--- config.mk ---
export PLATFORM = asap7
export DESIGN_NAME = change_dispenser
export DESIGN_NICKNAME = d
export VERILOG_FILES = /design/src/rtl/change_dispenser.sv
export SDC_FILE = /design/constraint.sdc
export NUM_CORES = 1
export LEC_CHECK = 0
export BUFFER_PORTS_ARGS = -buffer_cell BUFx4_ASAP7_75t_R
export CAP_MARGIN = 40
export CORE_UTILIZATION = 40
export CORNER = WC
export CTS_CLUSTER_SIZE = 20
export DETAILED_ROUTE_END_ITERATION = 6
export PLACE_DENSITY_LB_ADDON = 0.3
export SYNTH_ARGS = -nofsm -noshare
export SYNTH_HDL_FRONTEND = slang
export SYNTH_SLANG_ARGS = --single-unit
export TNS_END_PERCENT = 1
--- constraint.sdc ---
# times in ps, capacitances in fF
create_clock -name i_clk -period 528 [get_ports i_clk]
set_clock_uncertainty 10 [all_clocks]
set_input_delay 105.6 -clock i_clk [delete_from_list [all_inputs] [get_ports i_clk]]
set_output_delay 105.6 -clock i_clk [all_outputs]
set_load 0.5 [all_outputs]
--- src/rtl/change_dispenser.sv ---
// Change dispenser: pays out a vend result as a soda pulse followed by
// dime/nickel solenoid pulses, confirming each coin on the drop sensor.
module change_dispenser #(
  parameter int PULSE_CYC   = 2,
  parameter int GAP_CYC     = 1,
  parameter int TIMEOUT_CYC = 8
) (
  input  logic       i_clk,
  input  logic       i_rst,
  input  logic       i_soda,
  input  logic [2:0] i_change,
  input  logic       i_dime_empty,
  input  logic       i_nickle_empty,
  input  logic       i_coin_drop,
  output logic       o_soda_rel,
  output logic       o_dime_rel,
  output logic       o_nickle_rel,
  output logic       o_busy,
  output logic [2:0] o_owed,
  output logic       o_fault,
  output logic       o_lost
);

  localparam int M1   = (PULSE_CYC > GAP_CYC) ? PULSE_CYC : GAP_CYC;
  localparam int MAXC = (M1 > TIMEOUT_CYC) ? M1 : TIMEOUT_CYC;
  localparam int CW   = $clog2(MAXC + 1);

  localparam logic [CW-1:0] PULSE_LAST = CW'(PULSE_CYC - 1);
  localparam logic [CW-1:0] GAP_LAST   = CW'(GAP_CYC - 1);
  localparam logic [CW-1:0] TO_LAST    = CW'(TIMEOUT_CYC - 1);

  typedef enum logic [2:0] {
    S_IDLE,
    S_VEND,
    S_SELECT,
    S_RELEASE,
    S_WAIT,
    S_GAP,
    S_FAULT
  } state_t;

  state_t        state, state_n;
  logic [CW-1:0] cnt, cnt_n;
  logic [2:0]    owed, owed_n;
  logic          dime, dime_n;
  logic          lost, lost_n;

  always_ff @(posedge i_clk or posedge i_rst) begin
    if (i_rst) begin
      state <= S_IDLE;
      cnt   <= '0;
      owed  <= '0;
      dime  <= 1'b0;
      lost  <= 1'b0;
    end else begin
      state <= state_n;
      cnt   <= cnt_n;
      owed  <= owed_n;
      dime  <= dime_n;
      lost  <= lost_n;
    end
  end

  always_comb begin
    state_n = state;
    cnt_n   = cnt;
    owed_n  = owed;
    dime_n  = dime;
    lost_n  = lost | (i_soda && (state != S_IDLE));
    unique case (state)
      S_IDLE: begin
        if (i_soda) begin
          owed_n  = i_change;
          cnt_n   = '0;
          state_n = S_VEND;
        end
      end
      S_VEND: begin
        if (cnt == PULSE_LAST) begin
          cnt_n   = '0;
          state_n = S_SELECT;
        end else begin
          cnt_n = cnt + 1'b1;
        end
      end
      S_SELECT: begin
        cnt_n = '0;
        // Dime only when at least two units remain, so owed never wraps
        if (owed == 3'd0) begin
          state_n = S_IDLE;
        end else if (owed >= 3'd2 && !i_dime_empty) begin
          dime_n  = 1'b1;
          state_n = S_RELEASE;
        end else if (!i_nickle_empty) begin
          dime_n  = 1'b0;
          state_n = S_RELEASE;
        end else begin
          state_n = S_FAULT;
        end
      end
      S_RELEASE: begin
        if (cnt == PULSE_LAST) begin
          cnt_n   = '0;
          state_n = S_WAIT;
        end else begin
          cnt_n = cnt + 1'b1;
        end
      end
      S_WAIT: begin
        // A drop on the expiry cycle still wins over the timeout
        if (i_coin_drop) begin
          owed_n  = owed - (dime ? 3'd2 : 3'd1);
          cnt_n   = '0;
          state_n = S_GAP;
        end else if (cnt == TO_LAST) begin
          state_n = S_FAULT;
        end else begin
          cnt_n = cnt + 1'b1;
        end
      end
      S_GAP: begin
        if (cnt == GAP_LAST) begin
          cnt_n   = '0;
          state_n = S_SELECT;
        end else begin
          cnt_n = cnt + 1'b1;
        end
      end
      S_FAULT: state_n = S_FAULT;
      default: state_n = S_IDLE;
    endcase
  end

  assign o_soda_rel   = (state == S_VEND);
  assign o_dime_rel   = (state == S_RELEASE) && dime;
  assign o_nickle_rel = (state == S_RELEASE) && !dime;
  assign o_busy       = (state != S_IDLE);
  assign o_fault      = (state == S_FAULT);
  assign o_owed       = owed;
  assign o_lost       = lost;

endmodule
==> results of run 1 <==
-- per-layer routing --
layer / track usage, % / up-vias / wire length (um)
M7: 0 / - / 0
M6: 0 / 0 / 0
M5: 2.91 / 0 / 13
M4: 1.96 / 15 / 22
M3: 10.8 / 52 / 119
M2: 11.9 / 566 / 94
M1: - / 409 / -
-- sequential cells by signal (all words and copies together) (netlist names) --
name / count
cnt: 4
dime: 1
o_lost: 1
o_owed: 3
state: 3
-- per-stage QoR --
stage                     cell area [sq um]  setup slack [ps]  hold WS [ps]
after floorplan                        13.8               125          86.9
after global placement                 16.2              88.1          88.1
after detailed placement               16.2              78.0          88.9
after CTS                              16.6              50.0          71.7
after global routing                   16.6              34.7          68.5
final                                  16.6              52.0          74.4
-- cells by family (layout without fill, tap and decap cells) --
| kind of cell | count (synthesis) | after routing | synth area share, % |
|---|---|---|---|
| other | 1 | 12 | 0.328 |
| buffers and inverters | 20 | 35 | 9.72 |
| AOI/OAI and AO/OA | 37 | 37 | 30.8 |
| and+or+nand+nor | 36 | 36 | 25.1 |
| DFF | 12 | 12 | 34.1 |
-- worst max-delay path by stage --
| stage | from | endpoint | slack [ps] | depth (start not counted) |
|---|---|---|---|---|
| floorplan | state[2]$_DFFE_PP0P_ | state[0]$_DFFE_PP0P_ | 125 | 5 |
| global placement | state[0]$_DFFE_PP0P_ | state[0]$_DFFE_PP0P_ | 88 | 5 |
| detailed placement | state[0]$_DFFE_PP0P_ | state[0]$_DFFE_PP0P_ | 78 | 5 |
| CTS | state[2]$_DFFE_PP0P_ | o_fault | 50 | 4 |
| global route | state[2]$_DFFE_PP0P_ | o_fault | 35 | 4 |
| finish | state[2]$_DFFE_PP0P_ | o_fault | 52 | 4 |
-- final cells by class --
cell class                 instances  area share [%]
clock buffer                       4            2.37
inverter                          12            3.25
multi-input combinational         73            45.0
sequential                        12            27.4
tap                               42            7.39
tie                               12            3.17
timing repair buffer              19            11.3
-- where the power goes --
part           switching (mW)  leakage (nW)  total [mW]  internal [mW]
logic                  0.0508           128       0.101         0.0499
registers              0.0143          27.6      0.0464         0.0321
clock network         0.00698          6.13      0.0165        0.00949
-- placed cells by master, fill, tap and decap left out, types with 4 or more instances in the layout --
cell / n
BUFx4: 17
DFFASRHQNx1: 12
TIEHIx1: 12
INVx1: 11
AO21x1: 11
OAI21x1: 7
AOI21x1: 7
OR3x1: 6
NAND2x1: 6
AND3x1: 6
BUFx2: 5
NOR2x1: 4
AND2x2: 4
==> metrics.cfg, run 1 <==
[cts]
cts_resized = 0
path_clk_slew_ps = 35
cts_max_path_buffers = 2
cts.sinks = 12
cts_root_buffer = BUFx2
cts.htree.levels = 1
cts_hold_buf = 0
cts_setup_buffers = 0
numCtsBuffers = 3
worstSkewPairLatency_ps = 60
cts_tree = done

[synth]
synth.top_cell.area_share_pct = 34.1
synthTopCellsByArea = DFFASRHQNx1 34%, AO21x1 7.2%, AOI21x1 6.1%
yosysMostFrequentCell = DFFASRHQNx1
synth_async_sr_flop_share_pct = 100
ys.flop_type = DFFASRHQNx1
netlist_instances = 106
syn_avg_cell_area_sq_um = 0.126
synthTopCellsByCount = 12 x DFFASRHQNx1, 11 x AO21x1, 11 x INVx1
ys_warn_count = 1
post_synth_num_cell_types = 28
synth_largest_area_cell = DFFASRHQNx1
syn-cell-area_sq_um = 13.4
synth_seq_cells = 12
yosysSeqAreaShare_pct = 34.1

[global_routing]
grt_pass1_wl_um = 421
grt_pass1_vias = 983
grt_usage_pct = 5.60
gr-total-overflow = 0
grt_max_degree = 13

[status]
status = complete, no violations

[placement]
place_congestion = 0.489
portBuffers = 17
placed_cells = 170
hpwl_um = 201

[setup_path]
cp_max_fo = 10
worstSetupStartpointType = flip-flop
r2r_setup_slack_ps = 75
worst-r2r-cell-count = 5
crit_chain = BUFx2 -> OR2x2 -> NOR2x1 -> BUFx4
cp_slowest_stage_delay_ps = 124
end_kind = output pin
crit_type = reg -> out
cp.required_ps = 412
cpLargestDelayFamily = flip-flops
r2r-start = state[0]$_DFFE_PP0P_
cp_slowest_cell = DFFASRHQNx1
r2r_end = state[0]$_DFFE_PP0P_
arrival_ps = 360
crit_buf_inv = 2

[die]
dieHeight_um = 7.78
die_area_sq_um = 60.5
die_width_um = 7.78
row_count = 21
io_pins = 18
start_util_pct = 41.1
core_area_sq_um = 32.5

[finish]
final_util_pct = 51.1
drive_above_1_share_pct = 28.8
nFillCells = 183
syn_to_final_growth_pct = 24.1
final_nets = 142
antenna_cells = 0
layoutNonFillerInstCount = 174
multi_input_area_sq_um = 7.46
seqCellArea_sq_um = 4.55

[timing]
max_slew.worst_pin.slew_ps = 160
setup_viol = 0
post-route-min-period_ps = 476
fmax_mhz = 2100
drv_slew = 0
maxSlewHeadroom_pct = 49.9
setup_tns_ps = 0
finalHoldViolations = 0
rsz0062_at_grt = false
fin_crit_sh_pct = 90.2

[detailed_routing]
vias_per_cell = 5.99
dr.pass1.iters = 3
detail_route.drc_violations = 0
drt-initial-drc-count = 13
wl_um = 250
wl_per_cell_um = 1.44
vias = 1042
ant_nets = 0

[pwr]
p_leak_nw = 162
power.total_mw = 0.164
max-vdd-ir-drop_mv = 4.69
power_density_mw_per_mm2 = 9870

[min_path]
hold_start = i_soda
min_path_cells = 2
hp-class = in -> reg
min_to = o_lost$_DFF_PP0_

[job]
cap_violations = 0

Note: power is estimated with default switching activity, not from simulation.
==> run 2: changes to the inputs <==
--- a/config.mk
+++ b/config.mk
@@ -11,6 +11,7 @@
 export CORNER = WC
 export CTS_CLUSTER_SIZE = 20
 export DETAILED_ROUTE_END_ITERATION = 6
+export MAX_ROUTING_LAYER = M5
 export PLACE_DENSITY_LB_ADDON = 0.3
 export SYNTH_ARGS = -nofsm -noshare
 export SYNTH_HDL_FRONTEND = slang
==> metrics.cfg, run 2 (same netlist as run 1, synthesis figures left out) <==
[die]
die_area_sq_um = 60.5
start_util_pct = 41.1
dieHeight_um = 7.78
core_area_sq_um = 32.5
die_width_um = 7.78
row_count = 21
io_pins = 18

[global_routing]
grt_pass1_vias = 1017
gr-total-overflow = 0
grt_pass1_wl_um = 424
grt_max_degree = 13
grt_usage_pct = 7.39

[setup_path]
end_kind = output pin
arrival_ps = 361
cp_num_cells = 4
crit_type = reg -> out
crit_chain = BUFx2 -> OR2x2 -> NOR2x1 -> BUFx4
crit_buf_inv = 2
cp_max_fo = 10
worst-r2r-cell-count = 5
cp_slowest_stage_delay_ps = 125
cp_slowest_cell = DFFASRHQNx1
r2r_setup_slack_ps = 78
cp.required_ps = 412
cpLargestDelayFamily = flip-flops
worstSetupStartpointType = flip-flop

[min_path]
min_path_cells = 2
hp-class = in -> reg

[pwr]
clkPwrFrac_pct = 10.1
swShare_pct = 44.1
max-vdd-ir-drop_mv = 4.69
p_comb_share_pct = 61.6
p_seq_share_pct = 28.2
power_switching_mw = 0.0724
power_density_mw_per_mm2 = 9890
p_int_mw = 0.0915
p_leak_nw = 162
power.total_mw = 0.164

[cts]
cts_tree = done
cts_root_buffer = BUFx2
worstSkewPairLatency_ps = 61
numCtsBuffers = 3
cts.sinks = 12
cts_max_path_buffers = 2
cts_hold_buf = 0
cts_resized = 0
cts.htree.levels = 1
cts_setup_buffers = 0
path_clk_slew_ps = 35

[timing]
finalHoldViolations = 0
drv_slew = 0
setup_tns_ps = 0
maxSlewHeadroom_pct = 49.4
fmax_mhz = 2100
max_slew.worst_pin.slew_ps = 162
fin_crit_sh_pct = 90.3
setup_viol = 0
rsz0062_at_grt = false
setup_ws_ps = 51.0
post-route-min-period_ps = 477
hold_ws_ps = 74.4

[detailed_routing]
wl_um = 253
vias_per_cell = 6.03
ant_nets = 0
drt-initial-drc-count = 14
wl_per_cell_um = 1.45
detail_route.drc_violations = 0
vias = 1049
dr.pass1.iters = 4

[placement]
portBuffers = 17
place_congestion = 0.542
place_area_sq_um = 16.2
hpwl_um = 201
dp_worst_setup_slack_ps = 77.9

[finish]
nFillCells = 190
final_nets = 142
largest-register = cnt
stdcell_area_sq_um = 16.6
final_cell_mix = 17 x BUFx4, 12 x DFFASRHQNx1, 12 x TIEHIx1, 11 x INVx1, 11 x AO21x1
largest_reg_flops = 4
final_common_cell = BUFx4
drive_above_1_share_pct = 28.8
antenna_cells = 0
syn_to_final_growth_pct = 24.1

[status]
status = complete, no violations

[job]
cap_violations = 0

## run 2: cell counts in the layout (fill, tap and decap cells not counted)
Identical to the previous run, type by type.
## run 2: path summary, 6_finish.rpt
kind                                 startpoint                    to
setup / recovery           state[2]$_DFFE_PP0P_               o_fault
hold / removal                           i_soda      o_lost$_DFF_PP0_
setup reg to reg           state[0]$_DFFE_PP0P_  state[0]$_DFFE_PP0P_
hold reg to reg                o_lost$_DFF_PP0_      o_lost$_DFF_PP0_
max in group asynchronous                 i_rst    cnt[0]$_DFFE_PP0P_
min in group asynchronous                 i_rst  state[0]$_DFFE_PP0P_
## run 2: layout make-up
type | count | area (sq um) | area share [%]
clock buffers | 4 | 0.394 | 2.37
repair buffers | 19 | 1.88 | 11.3
well taps | 42 | 1.22 | 7.39
tie cells | 12 | 0.525 | 3.17
inverters | 12 | 0.539 | 3.25
multi-input cells | 73 | 7.46 | 45.0
flip-flops and latches | 12 | 4.55 | 27.4
## run 2: stage by stage
step	instances	utilization [%]
after floorplan	117	-
after global placement	170	49.9
after detailed placement	170	49.9
after CTS	174	51.1
after global routing	174	51.1
final	174	51.1
## run 2: worst register-to-register path: stages (launching register included)
cell and delay, ps:
DFFASRHQNx1 146, INVx2 56, OA211x2 84, AOI221x1 43, AND2x2 49, AO221x1 39
## run 2: power groups by stage
stage               Clock [mW]  Combinational (mW)  Sequential, mW
detailed placement           0               0.101          0.0471
finish                  0.0166               0.101          0.0463
global placement             0              0.0994          0.0467
floorplan                    0              0.0970          0.0397
global route            0.0180               0.106          0.0474
CTS                     0.0171               0.101          0.0465
## run 2: per-layer routing
layer,share of wire (%),up-vias,wire length (um),GRT usage [%]
M7,0,-,0,-
M6,0,0,0,-
M5,5.1,0,13,2.91
M4,6.3,15,16,1.54
M3,48,53,121,11.4
M2,40,572,101,11.9
M1,-,409,-,-
